<file path="config.mk">
export PLATFORM = asap7
export DESIGN_NAME = countdown_timer
export DESIGN_NICKNAME = d
export VERILOG_FILES = /design/src/rtl/countdown_timer.sv
export SDC_FILE = /design/constraint.sdc
export NUM_CORES = 1
export LEC_CHECK = 0
export BUFFER_PORTS_ARGS = -buffer_cell BUFx2_ASAP7_75t_R
export CORE_AREA = 2.5 2.5 6.6 6.8
export CORNER = TC
export DETAILED_ROUTE_END_ITERATION = 8
export DIE_AREA = 0 0 9.1 9.3
export GPL_TIMING_DRIVEN = 0
export PLACE_DENSITY = 0.67
export SYNTH_ARGS = -nofsm -noshare
export SYNTH_HDL_FRONTEND = slang
export SYNTH_SLANG_ARGS = --single-unit
</file>
<file path="constraint.sdc">
# times in ps, capacitances in fF
create_clock -name CLK -period 220 [get_ports CLK]
set_input_delay 22 -clock CLK [delete_from_list [all_inputs] [get_ports CLK]]
set_output_delay 22 -clock CLK [all_outputs]
set_load 2 [all_outputs]
</file>
<file path="src/rtl/countdown_timer.sv">
// countdown_timer: loadable down-counter with IDLE / RUN / EXPIRED states.
// A run is started by START with a nonzero LOAD_VAL, advanced by TICK and
// ends in EXPIRED, where DONE holds until ACK, START or ABORT.
//
// Handshake note: START, ABORT, TICK and ACK are single-cycle qualifiers
// with no ready/back-pressure; each is acted on in the cycle it is sampled
// high at a rising CLK edge, with priority RST_n, ABORT, START, TICK/ACK.
//
// dbg_state exposes the registered state for checkers:
// 2'd0 = IDLE, 2'd1 = RUN, 2'd2 = EXPIRED.
module countdown_timer #(
    parameter int modulus = 16,
    localparam int N = $clog2(modulus)
) (
    input  logic         CLK,
    input  logic         RST_n,
    input  logic         START,
    input  logic [N-1:0] LOAD_VAL,
    input  logic         TICK,
    input  logic         ABORT,
    input  logic         ACK,
    output logic [N-1:0] COUNT,
    output logic         BUSY,
    output logic         DONE,
    output logic         EXPIRE,
    output logic [1:0]   dbg_state
);

    typedef enum logic [1:0] {
        IDLE    = 2'd0,
        RUN     = 2'd1,
        EXPIRED = 2'd2
    } state_t;

    // Largest legal count, held one bit wider than COUNT so the saturation
    // compare below is a real compare for every modulus, including powers of 2.
    localparam logic [N:0] MAX_WIDE = (N+1)'(modulus - 1);

    state_t       state;
    state_t       state_next;
    logic [N-1:0] count_next;
    logic [N:0]   load_wide;
    logic [N-1:0] load_sat;
    logic         load_zero;
    logic         count_one;

    // Saturate the requested load to modulus-1 and decode the terminal count.
    always_comb begin
        load_wide = {1'b0, LOAD_VAL};
        load_sat  = (load_wide > MAX_WIDE) ? MAX_WIDE[N-1:0] : LOAD_VAL;
        load_zero = (LOAD_VAL == '0);
        count_one = (COUNT == N'(1));
    end

    // State and count registers with synchronous active-low reset.
    always_ff @(posedge CLK) begin
        if (!RST_n) begin
            state <= IDLE;
            COUNT <= '0;
        end else begin
            state <= state_next;
            COUNT <= count_next;
        end
    end

    // Next-state, next-count and the combinational EXPIRE pulse.
    always_comb begin
        state_next = state;
        count_next = COUNT;
        EXPIRE     = 1'b0;
        if (!RST_n) begin
            // Reset takes effect at the edge; EXPIRE is held low meanwhile.
            state_next = IDLE;
            count_next = '0;
        end else if (ABORT) begin
            state_next = IDLE;
            count_next = '0;
        end else if (START) begin
            // START restarts from any state and swallows a same-cycle TICK/ACK.
            if (load_zero) begin
                state_next = EXPIRED;
                count_next = '0;
                EXPIRE     = 1'b1;
            end else begin
                state_next = RUN;
                count_next = load_sat;
            end
        end else begin
            unique case (state)
                RUN: begin
                    if (TICK) begin
                        if (count_one) begin
                            state_next = EXPIRED;
                            count_next = '0;
                            EXPIRE     = 1'b1;
                        end else if (COUNT != '0) begin
                            count_next = COUNT - N'(1);
                        end
                    end
                end
                EXPIRED: begin
                    if (ACK) begin
                        state_next = IDLE;
                    end
                end
                default: begin
                    // IDLE ignores TICK and ACK and holds COUNT.
                    state_next = IDLE;
                end
            endcase
        end
    end

    // Status outputs decoded from the registered state only.
    always_comb begin
        BUSY      = (state == RUN);
        DONE      = (state == EXPIRED);
        dbg_state = state;
    end

endmodule

</file>
==> results list, run 1 <==
- During placement, the flow inserted port buffers numbering 17.
- Top area cells in the synthesized netlist: DFFHQNx1_ASAP7_75t_R 28%, AND2x2_ASAP7_75t_R 8.5%, AOI21x1_ASAP7_75t_R 7.6%, OA211x2_ASAP7_75t_R 7.6%, NAND2x1_ASAP7_75t_R 7.1%
- The number of global-route vias before repair is 562.
- Reg-to-Reg End: COUNT[1]$_SDFFE_PP0P_
* CP endpoint kind: output port
- STA puts the critical path data required time at 198 ps.
- The detailed router finished its first iteration with 14 violations.
* HPWL Detailed: 136 um
* Count of final max-slew check failures: 0
- Hold is met by 9.82 ps.
* Floorplan die area: 84.6 sq um
* Number of distinct library cells after synthesis: 19
* Final WS setup: -12.3 ps
- Clock skew on the completed layout was measured at 1.50 ps.
* Remaining number of nets flagged by the antenna check after routing: 0
* Global routing usage summed across all routing layers: 2.50%
* Outcome: finished with violations
- Across the run, the number of max-cap violations was 0.
- Headroom to the max-slew limit: 83.0%
- Summing every instance area after synthesis gives 6.15 sq um.
* Clock-pin slew on the worst setup and hold paths: 13 ps
* Share of flip-flops with an asynchronous set or reset after synthesis: 0%
* M3 Wirelength: 65 um
- In this run the horizontal extent of the chip is 9.10 um.
- Share of post-route cells with drive strength above 1: 56.3%
* Depth of the worst hold-timing path: 3
* Routed len/inst: 1.50 um
- Power per Cell Area: 8830 mW/mm^2
- Launch point of the worst hold path: LOAD_VAL[3]
- The congestion estimate from routability-driven global placement came to 0.465.
- Buffers inserted during clock tree synthesis total 3.
* First-pass GRT wire length: 260 um
- Area added between synthesis and finish: 50.0%
- Final cycle utilization of the critical path: 106%
- Library cell occupying the most area in the post-synthesis netlist: DFFHQNx1_ASAP7_75t_R
- The final reports fail on negative setup slack.
* Final cell utilization of the core: 56.3%
- CTS saw 6 sinks.
* Transition time of the tightest slew-check pin: 54.5 ps
- After detailed routing, the number of remaining DRC violations is 0.
- Synth top area share: 28.4%
- Critical Path Source Type: flop
* Worst path slowest cell: DFFHQNx2_ASAP7_75t_R
* Average size of a mapped cell: 0.112 sq um
- CTS Buffer Depth: 2
- GR Overflow Total: 0
- The analysis attributes to cell leakage a power of 8.70 nW.
- Unrepaired setup endpoints after global routing: true
* Number of antenna diodes: 0
- Using the TritonRoute via totals, the vias-per-cell ratio works out to 5.15.
- Post-Synthesis Cells: 55
* Chain of cells forming the critical path: INVx2 > AND5x2 > AND3x1 > OA21x2 > BUFx6f
- Achievable Freq: 4310 MHz
- After detailed placement, the design holds a cell count of 102.
- Across all register-to-register paths, the minimum setup slack is -9 ps.
- The worst setup path is of the reg -> out kind.
- Iteration count of the initial detailed-routing pass: 3
- The number of hold violations in the final report came to 0.
- CP max FO: 2
* M2 layer wirelength in the final routing: 67 um
- For this run, the number of Yosys warnings is 1.
- Post-Syn Nets: 65
- Routed wire length: 165 um
- Area inside the core boundary: 16.4 sq um
- Maximum number of pins on one net before global-route repair: 10
* Register area share after synthesis: 28.4%
- Clock latency on the worst-skew pair, taken at its later pin, is 36 ps.
- Most used DFF post-synth: DFFHQNx1_ASAP7_75t_R
- TritonCTS built the clock tree.
- The root buffer cell chosen for the clock tree is BUFx2_ASAP7_75t_R.
- Final non-filler cell total: 110
* Hold WC Path Type: in -> reg
- The initial utilization of the core area, before any placement, comes to 37.5%.
* Cell count of the worst reg-to-reg path: 5
- The worst register-to-register path begins at COUNT[0]$_SDFFE_PP0P_.
- For hold timing, the worst endpoint is COUNT[3]$_SDFFE_PP0P_.
- The routed layout has 567 vias.
- Across the VDD grid, the largest voltage drop is 1680 uV.
- Minimum clock period: 232 ps
- In this run, synthesis produced a sequential element count of 6.
* Final setup violation count: 2
* Die Y: 9.30 um
- The final layout contains 92 nets.
* Placed cell areas: 8.27 sq um
* M4 wirelength from detailed routing: 18 um
- Count of pins on the block boundary: 19
- Row count: 15
* Largest stage delay, worst path: 63 ps
- Once layout is done, the placed cells without fillers occupy 9.23 sq um.
- In this run the number of H-tree levels came out at 1.
- CP arrival: 210 ps
-- critical path, delay by kind of cell, from the launching register on --
family	cells	cell delay, ps
buf+inv	2	29
simple gates	2	59
flops	1	63
compound gates	1	23
-- timing repair --
item	in CTS	in global routing
setup buffers	5	0
hold buffers	0	0
gates cloned	0	0
gates resized for setup	6	0
endpoints found under the setup margin	2	2
endpoints found under the hold margin	0	0
pin swaps	2	2
-- layout make-up --
type / count / area [sq um]
multi-input combinational: 39 / 4.10
sequential: 6 / 1.76
timing repair buffer: 22 / 1.78
fill: 115 / 7.17
tap: 30 / 0.875
clock buffer: 3 / 0.219
buffer: 1 / 0.0729
inverter: 9 / 0.423
-- power breakdown --
part	internal (W)	leakage [nW]	total, W	switching (W)
combinational	0.0000113	7.10	0.0000216	0.0000102
clock	0.0000138	0.205	0.0000250	0.0000112
sequential	0.0000341	1.39	0.0000350	0.000000904
total	0.0000592	8.70	0.0000815	0.0000223
-- cells in the mapped netlist (2+ instances only) --
cell / n
INVx1_ASAP7_75t_R: 8
OR4x1_ASAP7_75t_R: 2
AOI21x1_ASAP7_75t_R: 4
OR3x1_ASAP7_75t_R: 5
AND3x1_ASAP7_75t_R: 3
XNOR2x2_ASAP7_75t_R: 2
DFFHQNx1_ASAP7_75t_R: 6
NAND2x1_ASAP7_75t_R: 5
AND4x1_ASAP7_75t_R: 2
AND2x2_ASAP7_75t_R: 6
OA211x2_ASAP7_75t_R: 4
-- metrics by stage --
| stage | worst slack [ps] | total power, W | setup TNS [ps] |
|---|---|---|---|
| after floorplan | 3.07 | 0.0000492 | 0 |
| after global placement | -5.17 | 0.0000552 | -9.80 |
| after detailed placement | -5.97 | 0.0000553 | -11.6 |
| after CTS | -14.2 | 0.0000821 | -27.9 |
| after global routing | -18.3 | 0.0000847 | -31.8 |
| final | -12.3 | 0.0000815 | -21.5 |
-- worst max-delay path by stage --
stage	startpoint	to	slack (ps)
after floorplan	COUNT[0]$_SDFFE_PP0P_	COUNT[1]$_SDFFE_PP0P_	3
after global placement	COUNT[0]$_SDFFE_PP0P_	COUNT[1]$_SDFFE_PP0P_	-5
after detailed placement	COUNT[0]$_SDFFE_PP0P_	COUNT[1]$_SDFFE_PP0P_	-6
after CTS	COUNT[0]$_SDFFE_PP0P_	COUNT[1]$_SDFFE_PP0P_	-14
after global routing	COUNT[0]$_SDFFE_PP0P_	EXPIRE	-18
final	COUNT[0]$_SDFFE_PP0P_	EXPIRE	-12
-- layout by cell type (no fill, tap or decap) --
cell / instances
AND4x1_ASAP7_75t_R: 2
INVx1_ASAP7_75t_R: 7
DFFHQNx1_ASAP7_75t_R: 5
AOI21x1_ASAP7_75t_R: 4
AO21x1_ASAP7_75t_R: 1
OR4x1_ASAP7_75t_R: 2
NOR2x1_ASAP7_75t_R: 1
OA211x2_ASAP7_75t_R: 4
BUFx6f_ASAP7_75t_R: 1
INVx2_ASAP7_75t_R: 2
NAND2x1_ASAP7_75t_R: 5
OR2x2_ASAP7_75t_R: 1
BUFx4f_ASAP7_75t_R: 1
AND5x2_ASAP7_75t_R: 1
BUFx2_ASAP7_75t_R: 20
OA21x2_ASAP7_75t_R: 1
AND2x2_ASAP7_75t_R: 6
DFFHQNx2_ASAP7_75t_R: 1
OR4x2_ASAP7_75t_R: 1
OR3x1_ASAP7_75t_R: 5
BUFx3_ASAP7_75t_R: 4
XNOR2x2_ASAP7_75t_R: 2
AND3x1_ASAP7_75t_R: 3
-- registers in the layout, summed over array words and instances (netlist names) --
name	count
dbg_state	2
COUNT	4
-- cells by family (layout without fill, tap and decap cells) --
group,after synthesis,after routing,share of synthesized area [%]
compound gates,10,10,18.2
xor+xnor,2,2,5.21
buf+inv,10,35,7.82
flops,6,6,28.4
simple gates,27,27,40.3
-- per-layer routing --
metal	global-route usage, %	part of all wire, %
M2	5.11	41
M4	1.29	11
M5	2.20	7.9
M3	3.86	39
M6	0	0
M7	0	0
(Power assumes the default switching activity.)
==> run 2: changes to the inputs <==
Settings changed: CELL_PAD_IN_SITES_DETAIL_PLACEMENT set to 1, CELL_PAD_IN_SITES_GLOBAL_PLACEMENT set to 1, CORE_AREA 2.5 2.5 6.6 6.8 to unset, CORE_MARGIN set to 2.5, CORE_UTILIZATION set to 31, DIE_AREA 0 0 9.1 9.3 to unset, PLACE_DENSITY 0.67 to unset, PLACE_DENSITY_LB_ADDON set to 0.1.
==> results list, run 2 (synthesis results as in run 1) <==
* NumNets Final: 93 (was 92)
* Switching part of the total power: 27.3% (was 27.4%)
- Area inside the core boundary: 17.7 sq um (was 16.4 sq um)
* Die Y: 9.46 um (was 9.30 um)
* Combinational fraction of design power: 26.8% (was 26.4%)
* H-tree depth: 1 (unchanged)
- Hold WC Path Type: in -> reg (unchanged)
- Post-DR vias/cell: 5.20 (was 5.15)
- Sum of buffers and inverters on the critical path: 2 (unchanged)
- Count of final max-slew check failures: 0 (unchanged)
* Routed wire length: 176 um (was 165 um)
* Share of post-route cells with drive strength above 1: 56.8% (was 56.3%)
- The fraction of power consumed by sequential logic is 42.8% (was 42.9%).
- Achievable Freq: 4280 MHz (was 4310 MHz)
* Final setup violation count: 2 (unchanged)
* Critical Path Source Type: flop (unchanged)
- The worst slack after detailed placement came to -6.70 ps (was -5.97 ps).
* Global routing usage summed across all routing layers: 2.52% (was 2.50%)
* M4 wirelength from detailed routing: 24 um (was 18 um)
- Switching power: 0.0000224 W (was 0.0000223 W)
- Via count of the first global-routing pass: 579 (was 562)
- The launch point of the critical path is COUNT[0]$_SDFFE_PP0P_ (unchanged).
- The final core utilization came to 52.6% (was 56.3%).
- The actual slew at the worst max-slew pin is 54.6 ps (was 54.5 ps).
- Required time of the critical path: 198 ps (about the same)
- The worst hold slack across all endpoints is 9.74 ps (was 9.82 ps).
* Maximum capacitance violations: 0 (unchanged)
- The worst stage delay on the critical path was 64 ps (was 63 ps).
* Starting utilization of the core area: 34.7% (was 37.5%)
* Initial detailed-routing violation count: 4 (was 14)
- Gp weighted congestion: 0.457 (was 0.465)
- Violations in the final reports: negative setup slack (unchanged)
* Floorplan die area: 89.4 sq um (was 84.6 sq um)
- The reported leakage power came to 8.86 nW (was 8.70 nW).
- The category of the critical setup timing path was reg -> out (unchanged).
- Row count: 15 (unchanged)
- The hold buffer count at CTS is 0 (unchanged).
* Final Hold Violating Endpoints: 0 (unchanged)
- Peak ir drop on the vdd network: 1950 uV (was 1680 uV)
* Routed len/inst: 1.59 um (was 1.50 um)
- Width of the die: 9.46 um (was 9.10 um)
- M3 Wirelength: 69 um (was 65 um)
* Clock Skews: 1.93 ps (was 1.50 ps)
* Total Negative Setup Slacks: -26.4 ps (was -21.5 ps)
* Final WS setup: -13.7 ps (was -12.3 ps)
- The latest clock arrival within the worst-skew pair was 36 ps (about the same).
- The top cell family by delay on the critical path was flip-flops (unchanged).
* Vias after detailed routing: 577 (was 567)
- The register bank with the most flops is COUNT (unchanged).
* GR Overflow Total: 0 (unchanged)
- The final period demand of the worst path was 234 ps (was 232 ps).
- The kind of end point of the critical path was an output port (unchanged).
- The origin of the critical flop-to-flop path was COUNT[0]$_SDFFE_PP0P_ (unchanged).
* Number of buffers created by CTS: 3 (unchanged)
- Clock-pin slew on the worst setup and hold paths: 13 ps (about the same)
- Maximum number of pins on one net before global-route repair: 10 (unchanged)
- Worst path slowest cell: DFFHQNx2_ASAP7_75t_R (unchanged)
* First-pass GRT wire length: 280 um (was 260 um)
* Number of sinks driven by the clock tree: 6 (unchanged)
- Clock tree from TritonCTS: done (unchanged)
- The area added between synthesis and finish is 51.4% (was 50.0%).
* Commonest non-fill, non-tap cell in the layout: BUFx2_ASAP7_75t_R (unchanged)
- The half-perimeter wire length of the detailed placement result came to 142 um (was 136 um).
- Remaining number of nets flagged by the antenna check after routing: 0 (unchanged)
- The number of primary I/O pins was 19 (unchanged).
- Power per Cell Area: 8780 mW/mm^2 (was 8830 mW/mm^2)
- The number of port buffers is 17 (unchanged).
* Post-Layout Inst Area: 9.32 sq um (was 9.23 sq um)
* Number of flip-flops under the largest register name: 4 (unchanged)
- Outcome: finished with violations (unchanged)
- Number of antenna diodes: 0 (unchanged)
* Headroom to the max-slew limit: 82.9% (was 83.0%)
* CP arrival: 212 ps (was 210 ps)
* Unrepaired setup endpoints after global routing: true (unchanged)
- The DRC violations left came to 0 (unchanged).
* Launch point of the worst hold path: LOAD_VAL[3] (unchanged)
- The number of iterations in the first detailed-routing pass is 2 (was 3).
- The sum of routed wire segments on M2 was 76 um (was 67 um).
- Chain of cells forming the critical path: INVx2 > AND5x2 > AND3x1 > OA21x2 > BUFx6f (unchanged).
- Commonest cells after routing, fill and taps aside: 20 x BUFx2_ASAP7_75t_R, 7 x INVx1_ASAP7_75t_R, 6 x AND2x2_ASAP7_75t_R (unchanged).
* CP max FO: 2 (unchanged)
- Share of total power in the clock network: 30.4% (was 30.7%)
- The buffer depth of the longest clock path is 2 (unchanged).
- Final cycle utilization of the critical path: 106% (about the same)
- CTS root buf: BUFx2_ASAP7_75t_R (unchanged)
- Placed cell areas: 8.27 sq um (unchanged)
- The internal portion of total power was 0.0000595 W (was 0.0000592 W).
- Filler instances: 145 (was 115)
[run 2: cell types whose count changed in the layout (fill, tap and decap cells not counted), sizes merged]
cell	delta
BUF	+1
[run 2: what timing repair did]
item,4_1_cts,5_1_grt
setup endpoints to repair,2,3
setup buffers,6,0
resized for setup,6,0
pin swaps,2,2
hold endpoints to repair,0,0
[run 2: power groups by stage]
stage / combinational [W] / clock [W] / sequential, W
floorplan: 0.0000128 / 0 / 0.0000364
global placement: 0.0000186 / 0 / 0.0000368
detailed placement: 0.0000187 / 0 / 0.0000368
CTS: 0.0000222 / 0.0000253 / 0.0000350
global route: 0.0000231 / 0.0000266 / 0.0000351
finish: 0.0000219 / 0.0000248 / 0.0000350
[run 2: metrics by stage]
stage	instances	total power, W
floorplan	55	0.0000492
global placement	102	0.0000554
detailed placement	102	0.0000555
CTS	111	0.0000825
global route	111	0.0000848
finish	111	0.0000818
[run 2: final timing paths]
path,to,slack [ps],depth (start not counted)
worst min-delay path,COUNT[3]$_SDFFE_PP0P_,10,3
worst max-delay path,EXPIRE,-14,5
worst min register to register,COUNT[3]$_SDFFE_PP0P_,88,3
worst max register to register,COUNT[1]$_SDFFE_PP0P_,-13,5
[run 2: layer usage]
metal,up-vias,part of all wire (%),global-route usage (%)
M1,242,-,-
M2,295,43,5.24
M3,32,39,4.03
M4,8,14,1.55
M5,0,4.0,1.71
M6,0,0,0
M7,-,0,0
[run 2: worst min-delay path: stages]
cell and delay, ps:
BUFx2_ASAP7_75t_R 16, NAND2x1_ASAP7_75t_R 11, AOI21x1_ASAP7_75t_R 9
[run 2: layout make-up]
cell class,instances,area [sq um],area share [%]
buffer,1,0.0729,0.782
clock buffer,3,0.219,2.35
inverter,9,0.423,4.54
multi-input combinational,39,4.10,44.0
sequential,6,1.76,18.9
tap,30,0.875,9.39
timing repair buffer,23,1.87,20.0
==> run 3: changes to the inputs <==
Settings changed: PLACE_DENSITY set to 0.72, PLACE_DENSITY_LB_ADDON 0.1 to unset.
==> results list, run 3 (synthesis results as in run 1) <==
* Outcome: finished with violations (unchanged)
- Violations in the final reports: negative setup slack (unchanged)
* Terminating pin of the worst hold path: COUNT[3]$_SDFFE_PP0P_ (unchanged)
* Width of the die: 9.46 um (unchanged)
* Routed len/inst: 1.70 um (was 1.59 um)
- The number of primary I/O pins was 19 (unchanged).
- Row count: 15 (unchanged)
- The starting utilization of the core area was 34.7% (unchanged).
* Critical Path Source Type: flop (unchanged)
- Startpoint of the worst register-to-register path: COUNT[0]$_SDFFE_PP0P_ (unchanged)
- The buffer depth of the longest clock path was 2 (unchanged).
- Iteration count of the initial detailed-routing pass: 2 (unchanged)
- The cell count of the worst hold path came to 3 (unchanged).
- The number of port buffers was 17 (unchanged).
* Die Y: 9.46 um (unchanged)
- The worst hold path class is in -> reg (unchanged).
- Area added between synthesis and finish: 55.2% (was 51.4%)
- The cell area power density came to 8620 mW/mm^2 (was 8780 mW/mm^2).
* Placed cell areas: 8.27 sq um (unchanged)
- Required time of the critical path: 198 ps (about the same)
- Commonest cells after routing, fill and taps aside: 20 x BUFx2_ASAP7_75t_R, 7 x INVx1_ASAP7_75t_R, 6 x AND2x2_ASAP7_75t_R, 6 x BUFx3_ASAP7_75t_R (was 20 x BUFx2_ASAP7_75t_R, 7 x INVx1_ASAP7_75t_R, 6 x AND2x2_ASAP7_75t_R)
* Area inside the core boundary: 17.7 sq um (unchanged)
- The peak-usage layer in the global routing report is M3 (was M2).
- The period utilization came to 108% (was 106%).
- The fraction of final layout cells sized beyond drive strength 1 was 57.8% (was 56.8%).
- Clock Skews: 1.37 ps (was 1.93 ps)
* Routing usage on M3: 5.38% (was 4.03%)
- The hold buffer count at CTS came to 0 (unchanged).
* Commonest non-fill, non-tap cell in the layout: BUFx2_ASAP7_75t_R (unchanged)
- The CTS clock-pin slew for the worst setup and hold paths came to 12 ps (was 13 ps).
- The number of cells in the design after placement came to 102 (unchanged).
- Achievable Freq: 4220 MHz (was 4280 MHz)
* Gp weighted congestion: 0.460 (was 0.457)
* Floorplan die area: 89.4 sq um (unchanged)
- NumNets Final: 95 (was 93)
- Cell count of the worst reg-to-reg path: 5 (unchanged)
- R2r setup slk: -11 ps (was -13 ps)
- Number of antenna diodes: 0 (unchanged)
- Number of sinks driven by the clock tree: 6 (unchanged)
- The setup violation total in the final timing report came to 4 (was 2).
- Final Hold Violating Endpoints: 0 (unchanged)
- Post-DR vias/cell: 5.24 (was 5.20)
* Number of flip-flops under the largest register name: 4 (unchanged)
- The actual slew at the worst max-slew pin is 54.7 ps (was 54.6 ps).
- The wire length reported by the detailed router is 192 um (was 176 um).
* Headroom to the max-slew limit: 82.9% (about the same)
- Via count of the first global-routing pass: 624 (was 579)
- The total of max-cap violations came to 0 (unchanged).
- Final WS setup: -17.2 ps (was -13.7 ps)
- Reg-to-Reg End: COUNT[1]$_SDFFE_PP0P_ (unchanged)
* First-pass GRT wire length: 299 um (was 280 um)
- The DRC violations left came to 0 (unchanged).
* Initial detailed-routing violation count: 3 (was 4)
* GR Overflow Total: 0 (unchanged)
- Number of buffers created by CTS: 3 (unchanged)
- Cell leakage power: 9.46 nW (was 8.86 nW)
- The routed via count is 592 (was 577).
* Final cell utilization of the core: 53.9% (was 52.6%)
- The kind of end point of the critical path was an output port (unchanged).
- HPWL Detailed: 142 um (about the same)
- CP arrival: 215 ps (was 212 ps)
- Launch point of the worst hold path: LOAD_VAL[3] (unchanged)
- The category of the critical setup timing path is reg -> out (unchanged).
- The latest clock arrival within the worst-skew pair is 35 ps (was 36 ps).
* Post-Layout Inst Area: 9.55 sq um (was 9.32 sq um)
- Count of final max-slew check failures: 0 (unchanged)
* Largest register by flop count: COUNT (unchanged)
- GR Layer Usage M2: 4.53% (was 5.24%)
- CTS root buf: BUFx2_ASAP7_75t_R (unchanged)
* Final non-filler cell total: 113 (was 111)
- The worst ir drop on vdd is 1670 uV (was 1950 uV).
- Clock tree from TritonCTS: done (unchanged)
* Global routing usage summed across all routing layers: 2.72% (was 2.52%)
- The maximum number of pins on one net before global-route repair is 10 (unchanged).
* Global routing usage on M4: 1.64% (was 1.55%)
- The largest fanout on the critical path is 2 (unchanged).
- The number of H-tree branching levels is 1 (unchanged).
- Unrepaired setup endpoints after global routing: true (unchanged).
- The count of nets left with antenna violations after detail routing was 0 (unchanged).
- Minimum clock period: 237 ps (was 234 ps)
## run 3: area by class of cell
| cell class | count | area [sq um] |
|---|---|---|
| well taps | 30 | 0.875 |
| inverters | 9 | 0.423 |
| fillers | 134 | 8.16 |
| multi-input cells | 39 | 4.10 |
| plain buffers | 1 | 0.0729 |
| repair buffers | 25 | 2.10 |
| clock buffers | 3 | 0.219 |
| flip-flops and latches | 6 | 1.76 |
## run 3: worst max path at each step
| stage | start | endpoint | slack [ps] | cells after the start |
|---|---|---|---|---|
| floorplan | COUNT[0]$_SDFFE_PP0P_ | COUNT[1]$_SDFFE_PP0P_ | 3 | 4 |
| global placement | COUNT[0]$_SDFFE_PP0P_ | EXPIRE | -5 | 5 |
| detailed placement | COUNT[0]$_SDFFE_PP0P_ | COUNT[1]$_SDFFE_PP0P_ | -6 | 4 |
| CTS | COUNT[0]$_SDFFE_PP0P_ | EXPIRE | -14 | 5 |
| global route | COUNT[0]$_SDFFE_PP0P_ | EXPIRE | -23 | 5 |
| finish | COUNT[0]$_SDFFE_PP0P_ | EXPIRE | -17 | 5 |
## run 3: per-layer routing
metal | share of wire [%] | wire (um)
M4 | 12 | 23
M3 | 44 | 85
M5 | 5.7 | 11
M7 | 0 | 0
M6 | 0 | 0
M2 | 37 | 71
## run 3: report_power, final
part | total [W] | internal [W] | switching (W)
Clock | 0.0000247 | 0.0000138 | 0.0000109
Combinational | 0.0000226 | 0.0000120 | 0.0000106
Sequential | 0.0000351 | 0.0000341 | 0.00000101
Total | 0.0000824 | 0.0000598 | 0.0000225
## run 3: worst max-delay path, cell delays in order (launching register included)
cell	delay [ps]
DFFHQNx2_ASAP7_75t_R	64
INVx2_ASAP7_75t_R	14
AND5x2_ASAP7_75t_R	34
AND3x1_ASAP7_75t_R	26
OA21x2_ASAP7_75t_R	23
BUFx6f_ASAP7_75t_R	16
## run 3: through the flow
| step | total power (W) | setup TNS (ps) | setup slack, ps | hold slack [ps] |
|---|---|---|---|---|
| 2_1_floorplan | 0.0000492 | 0 | 3.07 | 29.0 |
| 3_3_place_gp | 0.0000552 | -9.65 | -4.89 | 49.1 |
| 3_5_place_dp | 0.0000553 | -10.9 | -5.97 | 49.3 |
| 4_1_cts | 0.0000825 | -24.9 | -14.3 | 9.94 |
| 5_1_grt | 0.0000847 | -58.7 | -22.5 | 10.4 |
| 6_report | 0.0000824 | -38.1 | -17.2 | 10.2 |
## run 3: what timing repair did
item	4_1_cts	5_1_grt
hold endpoints to repair	0	0
gates resized for setup	6	0
gates cloned	0	0
pin swaps	3	1
endpoints found under the setup margin	2	4
setup buffers	8	0
